==> config.mk <==
export PLATFORM = asap7
export DESIGN_NAME = serial_add_ctrl
export DESIGN_NICKNAME = d
export VERILOG_FILES = /design/src/rtl/serial_add_pkg.sv /design/src/rtl/full_adder.sv /design/src/rtl/serial_add_ctrl.sv
export SDC_FILE = /design/constraint.sdc
export NUM_CORES = 1
export LEC_CHECK = 0
export BUFFER_PORTS_ARGS = -buffer_cell BUFx4_ASAP7_75t_R
export CORE_MARGIN = 1.2
export CORE_UTILIZATION = 50
export CORNER = BC
export DETAILED_ROUTE_END_ITERATION = 16
export PLACE_DENSITY = 0.77
export SYNTH_ARGS = -nofsm -noshare
export SYNTH_HDL_FRONTEND = slang
export SYNTH_HIERARCHICAL = 1
export SYNTH_MINIMUM_KEEP_SIZE = 0
export SYNTH_SLANG_ARGS = --single-unit
==> constraint.sdc <==
# times in ps, capacitances in fF
create_clock -name clk -period 120 [get_ports clk]
set_input_delay 12 -clock clk [delete_from_list [all_inputs] [get_ports clk]]
set_output_delay 12 -clock clk [all_outputs]
set_load 1 [all_outputs]
==> src/rtl/serial_add_pkg.sv <==
// Shared types and constants for the bit-serial adder controller.
package serial_add_pkg;

  localparam int DEFAULT_WIDTH = 8;

  typedef enum logic [1:0] {
    IDLE = 2'd0,
    RUN  = 2'd1,
    DONE = 2'd2
  } state_e;

endpackage

==> src/rtl/full_adder.sv <==
// One-bit full adder; the only arithmetic element of the serial adder.
module full_adder (
  input  logic a,
  input  logic b,
  input  logic cin,
  output logic sum,
  output logic carry
);

  assign sum   = a ^ b ^ cin;
  assign carry = (a & b) | (a & cin) | (b & cin);

endmodule

==> src/rtl/serial_add_ctrl.sv <==
// Bit-serial adder: one full adder reused LSB-first over WIDTH cycles,
// valid/ready handshakes on both sides. Optional two's-complement overflow
// output is built when SERIAL_ADD_OVF_EN is defined.
module serial_add_ctrl
  import serial_add_pkg::*;
#(
  parameter int WIDTH = DEFAULT_WIDTH
) (
  input  logic             clk,
  input  logic             rst_n,
  input  logic             in_valid,
  output logic             in_ready,
  input  logic [WIDTH-1:0] a,
  input  logic [WIDTH-1:0] b,
  input  logic             cin,
  output logic             out_valid,
  input  logic             out_ready,
  output logic [WIDTH-1:0] sum,
`ifdef SERIAL_ADD_OVF_EN
  output logic             ovf,
`endif
  output logic             cout
);

  localparam int CW = (WIDTH > 1) ? $clog2(WIDTH) : 1;
  localparam logic [CW-1:0] LAST = CW'(WIDTH - 1);

  state_e           state_q, state_d;
  logic [WIDTH-1:0] a_q, a_d;
  logic [WIDTH-1:0] b_q, b_d;
  logic [WIDTH-1:0] sum_q, sum_d;
  logic             carry_q, carry_d;
  logic [CW-1:0]    cnt_q, cnt_d;
  logic             fa_sum, fa_carry;
`ifdef SERIAL_ADD_OVF_EN
  logic             ovf_q, ovf_d;
`endif

  full_adder u_fa (
    .a     (a_q[0]),
    .b     (b_q[0]),
    .cin   (carry_q),
    .sum   (fa_sum),
    .carry (fa_carry)
  );

  // Next-state and datapath control: load in IDLE, shift in RUN, hold in DONE.
  always_comb begin
    state_d = state_q;
    a_d     = a_q;
    b_d     = b_q;
    sum_d   = sum_q;
    carry_d = carry_q;
    cnt_d   = cnt_q;
`ifdef SERIAL_ADD_OVF_EN
    ovf_d   = ovf_q;
`endif
    case (state_q)
      IDLE: begin
        if (in_valid) begin
          a_d     = a;
          b_d     = b;
          carry_d = cin;
          cnt_d   = '0;
          state_d = RUN;
        end
      end
      RUN: begin
        a_d     = a_q >> 1;
        b_d     = b_q >> 1;
        sum_d   = {fa_sum, sum_q[WIDTH-1:1]};
        carry_d = fa_carry;
        cnt_d   = cnt_q + CW'(1);
        if (cnt_q == LAST) begin
          state_d = DONE;
`ifdef SERIAL_ADD_OVF_EN
          // carry_q is the carry into the MSB on this final bit
          ovf_d   = carry_q ^ fa_carry;
`endif
        end
      end
      DONE: begin
        // No accept here: a new operation waits for the IDLE cycle.
        if (out_ready) state_d = IDLE;
      end
      default: state_d = IDLE;
    endcase
  end

  // State and datapath registers; reset abandons any operation in flight.
  always_ff @(posedge clk or negedge rst_n) begin
    if (!rst_n) begin
      state_q <= IDLE;
      a_q     <= '0;
      b_q     <= '0;
      sum_q   <= '0;
      carry_q <= 1'b0;
      cnt_q   <= '0;
`ifdef SERIAL_ADD_OVF_EN
      ovf_q   <= 1'b0;
`endif
    end else begin
      state_q <= state_d;
      a_q     <= a_d;
      b_q     <= b_d;
      sum_q   <= sum_d;
      carry_q <= carry_d;
      cnt_q   <= cnt_d;
`ifdef SERIAL_ADD_OVF_EN
      ovf_q   <= ovf_d;
`endif
    end
  end

  assign in_ready  = (state_q == IDLE);
  assign out_valid = (state_q == DONE);
  assign sum       = sum_q;
  assign cout      = carry_q;
`ifdef SERIAL_ADD_OVF_EN
  assign ovf       = ovf_q;
`endif

endmodule

==> results of run 1 <==
==> tightest hold or removal path: cells and delay by family <==
kind / cells / cell delay, ps
buffers and inverters: 1 / 15
AOI/OAI and AO/OA: 2 / 26
==> per-layer routing <==
layer | up-vias | global-route usage | wire [µm]
M1 | 625 | - | -
M2 | 915 | 0.161 | 154
M3 | 129 | 0.152 | 235
M4 | 32 | 0.0235 | 41
M5 | 0 | 0.0304 | 26
M6 | 0 | 0 | 0
M7 | - | 0 | 0
==> worst max-delay path by stage <==
| stage | cells past startpoint | start | end |
|---|---|---|---|
| after floorplan | 6 | state_q[0]$_DFFE_PN0P_ | cnt_q[2]$_DFFE_PN0P_ |
| after global placement | 4 | state_q[0]$_DFFE_PN0P_ | b_q[0]$_DFFE_PN0P_ |
| after detailed placement | 4 | state_q[0]$_DFFE_PN0P_ | b_q[4]$_DFFE_PN0P_ |
| after CTS | 4 | state_q[1]$_DFFE_PN0P_ | out_valid |
| after global routing | 4 | state_q[1]$_DFFE_PN0P_ | out_valid |
| final | 4 | state_q[1]$_DFFE_PN0P_ | out_valid |
==> registers in the layout, indices dropped and copies added, names as in the netlist <==
name	cells
b_q	8
cout	1
sum	8
a_q	8
cnt_q	3
state_q	2
==> cell type report <==
class                      count  area (µm²)  share of cell area
timing repair buffer          66        6.78               0.217
clock buffer                   8       0.846              0.0271
tie                           30        1.31              0.0420
tap                           46        1.34              0.0430
inverter                      31        1.55              0.0495
sequential                    30        11.4               0.364
multi-input combinational     68        8.02               0.257
==> through the flow <==
| stage | worst slack [ps] | instances | cell area [µm²] | TNS [ps] | total power (µW) |
|---|---|---|---|---|---|
| CTS | -25.3 | 273 | 30.4 | -518 | 2030 |
| global placement | -12.9 | 246 | 27.4 | -334 | 1560 |
| detailed placement | -14.8 | 246 | 27.4 | -378 | 1580 |
| floorplan | -13.6 | 167 | 22.9 | -301 | 1380 |
| finish | -24.6 | 279 | 31.2 | -617 | 2120 |
| global route | -30.6 | 279 | 31.2 | -747 | 2200 |
==> placed cells by master, fill, tap and decap left out, drive strengths merged <==
cell type  instances
BUF               74
AO22              32
INV               31
DFFASRHQN         30
TIEHI             30
OR3               11
OA21               7
AND2               5
AO21               3
AOI21              2
AO32               2
AND3               2
OAI21              1
NAND2              1
NOR2               1
FA                 1
==> cells by family (layout without fill, tap and decap cells) <==
family                   count (synthesis)  count (layout)  share of synthesized area
AO/OA/AOI/OAI                           47              47                      0.268
adder cells (fa/ha/maj)                  1               1                    0.00950
buffers and inverters                   40             105                      0.111
flip-flops                              30              30                      0.529
other                                    1              30                    0.00204
AND/OR/NAND/NOR                         19              20                     0.0801
==> what timing repair did <==
item | 4_1_cts | 5_1_grt
resized for setup | 24 | 10
hold buffers | 5 | 0
pin swaps | 4 | 5
setup buffers | 13 | 7
hold endpoints to repair | 33 | 0
cloned | 1 | 0
setup endpoints to repair | 41 | 41
==> power by group through the flow <==
stage | clock (µW) | sequential [µW] | combinational, µW
floorplan | 0 | 665 | 710
global placement | 0 | 666 | 893
detailed placement | 0 | 670 | 912
CTS | 289 | 650 | 1090
global route | 303 | 663 | 1230
finish | 287 | 654 | 1180
==> flow_summary.json, run 1 <==
{
  "crit_required_ps": 108,
  "netlist_top_cells_count": "AO22x1 (32), DFFASRHQNx1 (30), INVx1 (28)",
  "synth_area_per_cell_um2": 0.156,
  "async_reset_ff_frac": 1.00,
  "hold_viol_final": 0,
  "ir_drop_uv": 17400,
  "max_freq_ghz": 6.92,
  "pwr-share-clk": 0.135,
  "grt_setup_unrepaired": "true",
  "grt_overflow": 0,
  "num-nets-final": 254,
  "grt.total_usage": 0.0752,
  "hold_depth": 3,
  "r2r-end": "b_q[0]$_DFFE_PN0P_",
  "reg2regPathDepth": 5,
  "cp_max_fo": 2,
  "clock_sink_count": 30,
  "worstHoldStart": "b[3]",
  "period_share": 1.20,
  "seq_area_frac_synth": 0.529,
  "core_um2": 40.2,
  "ys_seq_elements": 30,
  "synth_ff_type": "DFFASRHQNx1",
  "die_w_um": 8.96,
  "slowest_delay_ps": 46,
  "synthTopCellsByArea": "DFFASRHQNx1 (53%), AO22x1 (20%), INVx1 (5.7%)",
  "clk_path_buf_depth": 2,
  "startpoint_type": "flop",
  "maxCapViolations": 0,
  "cp-end-kind": "output pin",
  "cts-root-buf": "BUFx2",
  "wl_per_cell_um": 1.64,
  "grt_max_degree": 31,
  "remaining_drc_errors": 0,
  "drt-vias-per-instance": 6.10,
  "fillers": 186,
  "drive_above_1_share": 0.403,
  "cts_inserted_buffers": 5,
  "cp_data_arrival_time_ps": 133,
  "hold-worst-slack_ps": 3.81,
  "synth.most_common_cell": "AO22x1",
  "min_period_ps": 145,
  "gp_congestion": 0.509,
  "synth_area_um2": 21.5,
  "rr_startpoint": "state_q[0]$_DFFE_PN0P_",
  "grt_pass1_wl_um": 760,
  "share_comb_of_total_power": 0.556,
  "slowest_stage": "DFFASRHQNx1",
  "htree_levels": 2,
  "hold_class": "primary input to flop",
  "min_to": "b_q[3]$_DFFE_PN0P_",
  "setup_slack_ps": -24.6,
  "fp.dieH_um": 8.96,
  "drtIter0Drc": 28,
  "power_density_nw_per_um2": 67900,
  "synth_cell_types": 21,
  "status": "finished, violations left",
  "crit_chain": "BUFx3, INVx4, AND2x4, BUFx6f",
  "drt_pass1_iterations": 2,
  "grt_pass1_vias": 1652,
  "switchingPower_uw": 686,
  "syn_to_final_growth_pct": 45.3,
  "antenna_cells": 0,
  "row_count": 23,
  "ant_nets": 0,
  "synth_top_area_cell": "DFFASRHQNx1",
  "wirelength_um": 457,
  "p_leak_uw": 0.0158,
  "place_hpwl_um": 301,
  "cts_tree": "done",
  "path_clk_slew_ps": 21,
  "p_seq_frac": 0.309,
  "synth_top_area_frac": 0.529,
  "cell_internal_pwr_uw": 1430,
  "synth_warnings": 33,
  "r2r_slack_ps": -23,
  "die_area_um2": 80.2,
  "fin_util": 0.776,
  "skew_ps": 2.70,
  "portBuffers": 31,
  "tightest_slew_ps": 102,
  "synth_cells": 138,
  "violations": "setup timing",
  "max_slew_margin": 0.681,
  "insertion_delay_ps": 36,
  "critPathTopFamily": "flip-flops",
  "initial_core_util": 0.534,
  "crit_type": "flop to output pin",
  "slew_viol_final": 0,
  "setup_violations": 34,
  "ios": 32,
  "p_sw_frac": 0.324,
  "vias": 1701,
  "path_buf_inv": 3
}
Note: power is estimated with default switching activity, not from simulation.
==> run 2, diff against run 1 <==
Settings changed: ABC_AREA set to 1, CORE_UTILIZATION 50 to 51.
==> flow_summary.json, run 2 <==
{
  "status": "finished, violations left",
  "violations": "setup timing",
  "pwr-share-clk": 0.093,
  "die_w_um": 9.56,
  "hold_viol_final": 0,
  "layout_commonest_cell": "BUFx3",
  "vias": 1988,
  "ir_drop_uv": 18700,
  "setup_violations": 39,
  "ant_nets": 0,
  "insertion_delay_ps": 37,
  "synth_cell_types": 21,
  "clock_sink_count": 30,
  "cts_inserted_buffers": 5,
  "skew_ps": 2.62,
  "gp_congestion": 0.508,
  "r2r_slack_ps": -39,
  "grt_overflow": 0,
  "grt_pass1_vias": 1974,
  "num-nets-final": 333,
  "cp_max_fo": 5,
  "placed_cells": 317,
  "place_ws_ps": -25.9,
  "synth_ff_type": "DFFASRHQNx1",
  "place_hpwl_um": 332,
  "remaining_drc_errors": 0,
  "p_seq_frac": 0.235,
  "maxCapViolations": 0,
  "cp-end-kind": "output pin",
  "power_density_nw_per_um2": 80700,
  "initial_core_util": 0.547,
  "synth.most_common_cell": "NAND2x1",
  "synthTopCellsByArea": "DFFASRHQNx1 (44%), NAND2x1 (11%), NOR2x1 (9.7%)",
  "seq_area_frac_synth": 0.436,
  "drt-vias-per-instance": 5.49,
  "hold_class": "primary input to flop",
  "ys_seq_elements": 30,
  "hold_depth": 4,
  "drive_above_1_share": 0.452,
  "synth_area_per_cell_um2": 0.137,
  "htree_levels": 2,
  "rr_startpoint": "state_q[1]$_DFFE_PN0P_",
  "worstHoldStart": "a[7]",
  "synth_area_um2": 26.1,
  "async_reset_ff_frac": 1.00,
  "synth_warnings": 33,
  "min_period_ps": 160,
  "wirelength_um": 501,
  "crit_type": "flop to output pin",
  "startpoint_type": "flop",
  "wl_per_cell_um": 1.38,
  "core_um2": 47.7,
  "cp_data_arrival_time_ps": 148,
  "cts_tree": "done",
  "reg2regPathDepth": 6,
  "tightest_slew_ps": 99.0,
  "max_freq_ghz": 6.26,
  "synth_top_area_cell": "DFFASRHQNx1",
  "drtIter0Drc": 12,
  "period_share": 1.33,
  "synth_cells": 190,
  "final_cells": 362,
  "share_comb_of_total_power": 0.672,
  "r2r-end": "b_q[4]$_DFFE_PN0P_",
  "row_count": 25,
  "grt_max_degree": 31,
  "final_cell_mix": "BUFx3 (39), DFFASRHQNx1 (30), TIEHIx1 (30)",
  "path_clk_slew_ps": 21,
  "syn_to_final_growth_pct": 51.5,
  "p_leak_uw": 0.0217,
  "grt_pass1_wl_um": 848,
  "clk_path_buf_depth": 2,
  "synth_top_area_frac": 0.436,
  "slew_viol_final": 0,
  "p_sw_frac": 0.411,
  "cell_internal_pwr_uw": 1880,
  "portBuffers": 31,
  "drt_pass1_iterations": 2,
  "die_area_um2": 91.3,
  "setup_slack_ps": -39.7,
  "cts-root-buf": "BUFx2",
  "min_to": "a_q[7]$_DFFE_PN0P_",
  "netlist_top_cells_count": "NAND2x1 (32), DFFASRHQNx1 (30), INVx1 (29), NOR2x1 (29), AO21x1 (23)",
  "crit_required_ps": 108,
  "ios": 32,
  "fp.dieH_um": 9.56,
  "max_slew_margin": 0.691,
  "grt.total_usage": 0.0750,
  "antenna_cells": 0,
  "switchingPower_uw": 1310,
  "grt_setup_unrepaired": "true"
}
run 2: timing repair:
| action | 4_1_cts | 5_1_grt |
|---|---|---|
| cloned | 2 | 0 |
| gates resized for setup | 43 | 3 |
| hold buffers | 4 | 0 |
| hold endpoints to repair | 32 | 0 |
| endpoints found under the setup margin | 40 | 41 |
| setup buffers | 23 | 8 |
| pin swaps | 6 | 2 |
run 2: per-layer routing:
layer	wire length, µm	vias up	track usage
M7	0	-	0
M2	170	1091	0.147
M4	36	24	0.0251
M6	0	0	0
M1	-	789	-
M3	268	84	0.160
M5	25	0	0.0328
run 2: cells by family after synthesis:
family | after synthesis | share of synthesized area
DFF | 30 | 0.436
AOI/OAI and AO/OA | 49 | 0.193
adders and majority gates | 1 | 0.00782
other | 1 | 0.00168
buffers and inverters | 42 | 0.122
and+or+nand+nor | 67 | 0.240
run 2: through the flow:
step	power [µW]	TNS [ps]	hold slack (ps)	util	cell area, µm²
after global routing	3300	-1341	1.48	0.829	39.6
after detailed placement	2390	-627	22.3	0.706	33.7
final	3190	-1130	3.30	0.829	39.6
after global placement	2370	-587	22.8	0.706	33.7
after floorplan	2040	-429	-4.90	-	27.8
after CTS	3100	-1079	2.66	0.810	38.7
run 2: how the worst max path moves through the flow:
stage	cells after the start	from	slack, ps	to
final	5	state_q[0]$_DFFE_PN0P_	-40	out_valid
after global routing	5	state_q[0]$_DFFE_PN0P_	-46	out_valid
after CTS	5	state_q[0]$_DFFE_PN0P_	-39	in_ready
after detailed placement	5	state_q[1]$_DFFE_PN0P_	-26	sum[0]$_DFFE_PN0P_
after global placement	5	state_q[1]$_DFFE_PN0P_	-23	sum[0]$_DFFE_PN0P_
after floorplan	6	state_q[1]$_DFFE_PN0P_	-20	a_q[6]$_DFFE_PN0P_
run 2: layout make-up:
type	instances	area [µm²]
Clock buffer	8	0.889
Fill cell	182	8.18
Inverter	32	1.62
Multi-Input combinational cell	117	12.9
Sequential cell	30	11.4
Tap cell	50	1.46
Tie cell	30	1.31
Timing Repair Buffer	95	10.0
run 2: power by group through the flow:
stage               clock, µW  sequential, µW  combinational, µW
floorplan                   0             754               1280
global placement            0             760               1610
detailed placement          0             762               1630
CTS                       297             749               2050
global route              308             758               2240
finish                    296             751               2150
run 2: worst max-delay path, stage by stage (launching register included):
cell and delay [ps]:
DFFASRHQNx1 51, BUFx6f 19, INVx6 6, BUFx6f 12
NOR2x2 7, BUFx6f 13
==> run 3, diff against run 2 <==
Settings changed: CORE_UTILIZATION 51 to 55, PLACE_DENSITY 0.77 to 0.79.
Clock period 120 ps to 180 ps, I/O delays scaled along.
==> flow_summary.json, run 3 (synthesized netlist as in run 2, its figures left out) <==
{
  "status": "finished, final reports clean",
  "hold_viol_final": 0,
  "grt.total_usage": 0.0663,
  "syn_to_final_growth_pct": 21.2,
  "gp_congestion": 0.517,
  "vias": 1711,
  "hold_class": "primary input to flop",
  "row_count": 24,
  "period_share": 0.952,
  "clock_sink_count": 30,
  "wl_m3_um": 206,
  "drtIter0Drc": 42,
  "startpoint_type": "flop",
  "cp_max_fo": 19,
  "ir_drop_uv": 12600,
  "cp_data_arrival_time_ps": 153,
  "num-nets-final": 277,
  "ios": 32,
  "grt_setup_unrepaired": "false",
  "wl_m2_um": 174,
  "cp-end-kind": "output pin",
  "hold-worst-slack_ps": 2.72,
  "crit_type": "flop to output pin",
  "drt_pass1_iterations": 2,
  "core_um2": 44.1,
  "wl_per_cell_um": 1.43,
  "maxCapViolations": 0,
  "initial_core_util": 0.592,
  "grt_pass1_wl_um": 741,
  "final_cell_mix": "NAND2x1 (32), BUFx4 (31), DFFASRHQNx1 (30), TIEHIx1 (30)",
  "routed.top_layer": "M5",
  "cts_tree": "done",
  "max_slew_margin": 0.770,
  "multi_input_area_um2": 11.5,
  "grt_overflow": 0,
  "wirelength_um": 433,
  "cts-root-buf": "BUFx2",
  "total_power_uw": 1520,
  "max_freq_ghz": 5.84,
  "slowest_stage": "DFFASRHQNx1",
  "min_period_ps": 171,
  "drive_above_1_share": 0.217,
  "portBuffers": 31,
  "setup_violations": 0,
  "grt_pass1_vias": 1671,
  "cts_inserted_buffers": 5,
  "clk_path_buf_depth": 2,
  "ant_nets": 0,
  "remaining_drc_errors": 0,
  "place_hpwl_um": 300,
  "fillers": 243,
  "crit_chain": "BUFx6f, NAND2x2, INVx1, BUFx4",
  "path_clk_slew_ps": 21,
  "htree_levels": 2,
  "grt_max_degree": 31,
  "insertion_delay_ps": 36,
  "regArea_um2": 11.4,
  "slew_viol_final": 0,
  "slowest_delay_ps": 48,
  "crit_required_ps": 162,
  "tightest_slew_ps": 73.7,
  "m4_length_um": 32,
  "skew_ps": 2.60,
  "die_area_um2": 86.3,
  "p_leak_uw": 0.0145,
  "antenna_cells": 0,
  "power_density_nw_per_um2": 48000,
  "finalSetupTns_ps": 0,
  "die_w_um": 9.29,
  "drt-vias-per-instance": 5.67,
  "fp.dieH_um": 9.29,
  "fin_util": 0.718,
  "layout_commonest_cell": "NAND2x1"
}
==> run 3: cell count changes in the layout (fill, tap and decap cells not counted), sizes merged <==
cell  previous run  this run
BUF            103        45
==> run 3: worst max-delay path, delay by kind of cell (launching register included) <==
kind | cells | cell delay [ps]
buffers and inverters | 3 | 50
DFF | 1 | 48
and+or+nand+nor | 1 | 18
==> run 3: per-layer routing <==
metal  vias to the layer above  track usage
M7                           -            0
M6                           0            0
M5                           0       0.0281
M4                          21       0.0228
M3                          96        0.127
M2                         918        0.147
M1                         676            -
==> run 3: what timing repair did <==
action | 4_1_cts | 5_1_grt
endpoints found under the hold margin | 32 | 4
setup endpoints to repair | 2 | 1
hold buffers | 3 | 1
resized for setup | 1 | 2
pin swaps | 0 | 1
setup buffers | 1 | 0
==> run 3: power by group <==
| group | total (µW) | internal, µW | switching, µW |
|---|---|---|---|
| Sequential | 504 | 414 | 89.4 |
| Clock | 144 | 62.4 | 81.2 |
| Combinational | 872 | 356 | 516 |
| Total | 1520 | 832 | 687 |
==> run 3: per-stage QoR <==
step | setup WS [ps] | cells | cell area [µm²]
global placement | 6.73 | 291 | 30.6
CTS | 0.834 | 301 | 31.5
global route | 0.933 | 302 | 31.6
finish | 8.69 | 302 | 31.6
detailed placement | 5.79 | 291 | 30.6
floorplan | 36.0 | 219 | 27.4
==> run 3: area by class of cell <==
class                   instances  area share
well taps                      48      0.0442
inverters                      32      0.0484
flip-flops and latches         30       0.359
multi-input cells             117       0.364
clock buffers                   6      0.0171
repair buffers                 39       0.126
tie cells                      30      0.0415
==> run 3: final timing paths <==
kind / startpoint / to / slack (ps) / cells past startpoint
max reg2reg: state_q[1]$_DFFE_PN0P_ / a_q[3]$_DFFE_PN0P_ / 18 / 5
min in group asynchronous: rst_n / b_q[4]$_DFFE_PN0P_ / 8 / 3
max in group asynchronous: rst_n / cout$_DFFE_PN0P_ / 148 / 3
min: in_valid / a_q[7]$_DFFE_PN0P_ / 3 / 3
max: state_q[1]$_DFFE_PN0P_ / in_ready / 9 / 4
min reg2reg: a_q[7]$_DFFE_PN0P_ / a_q[7]$_DFFE_PN0P_ / 41 / 1
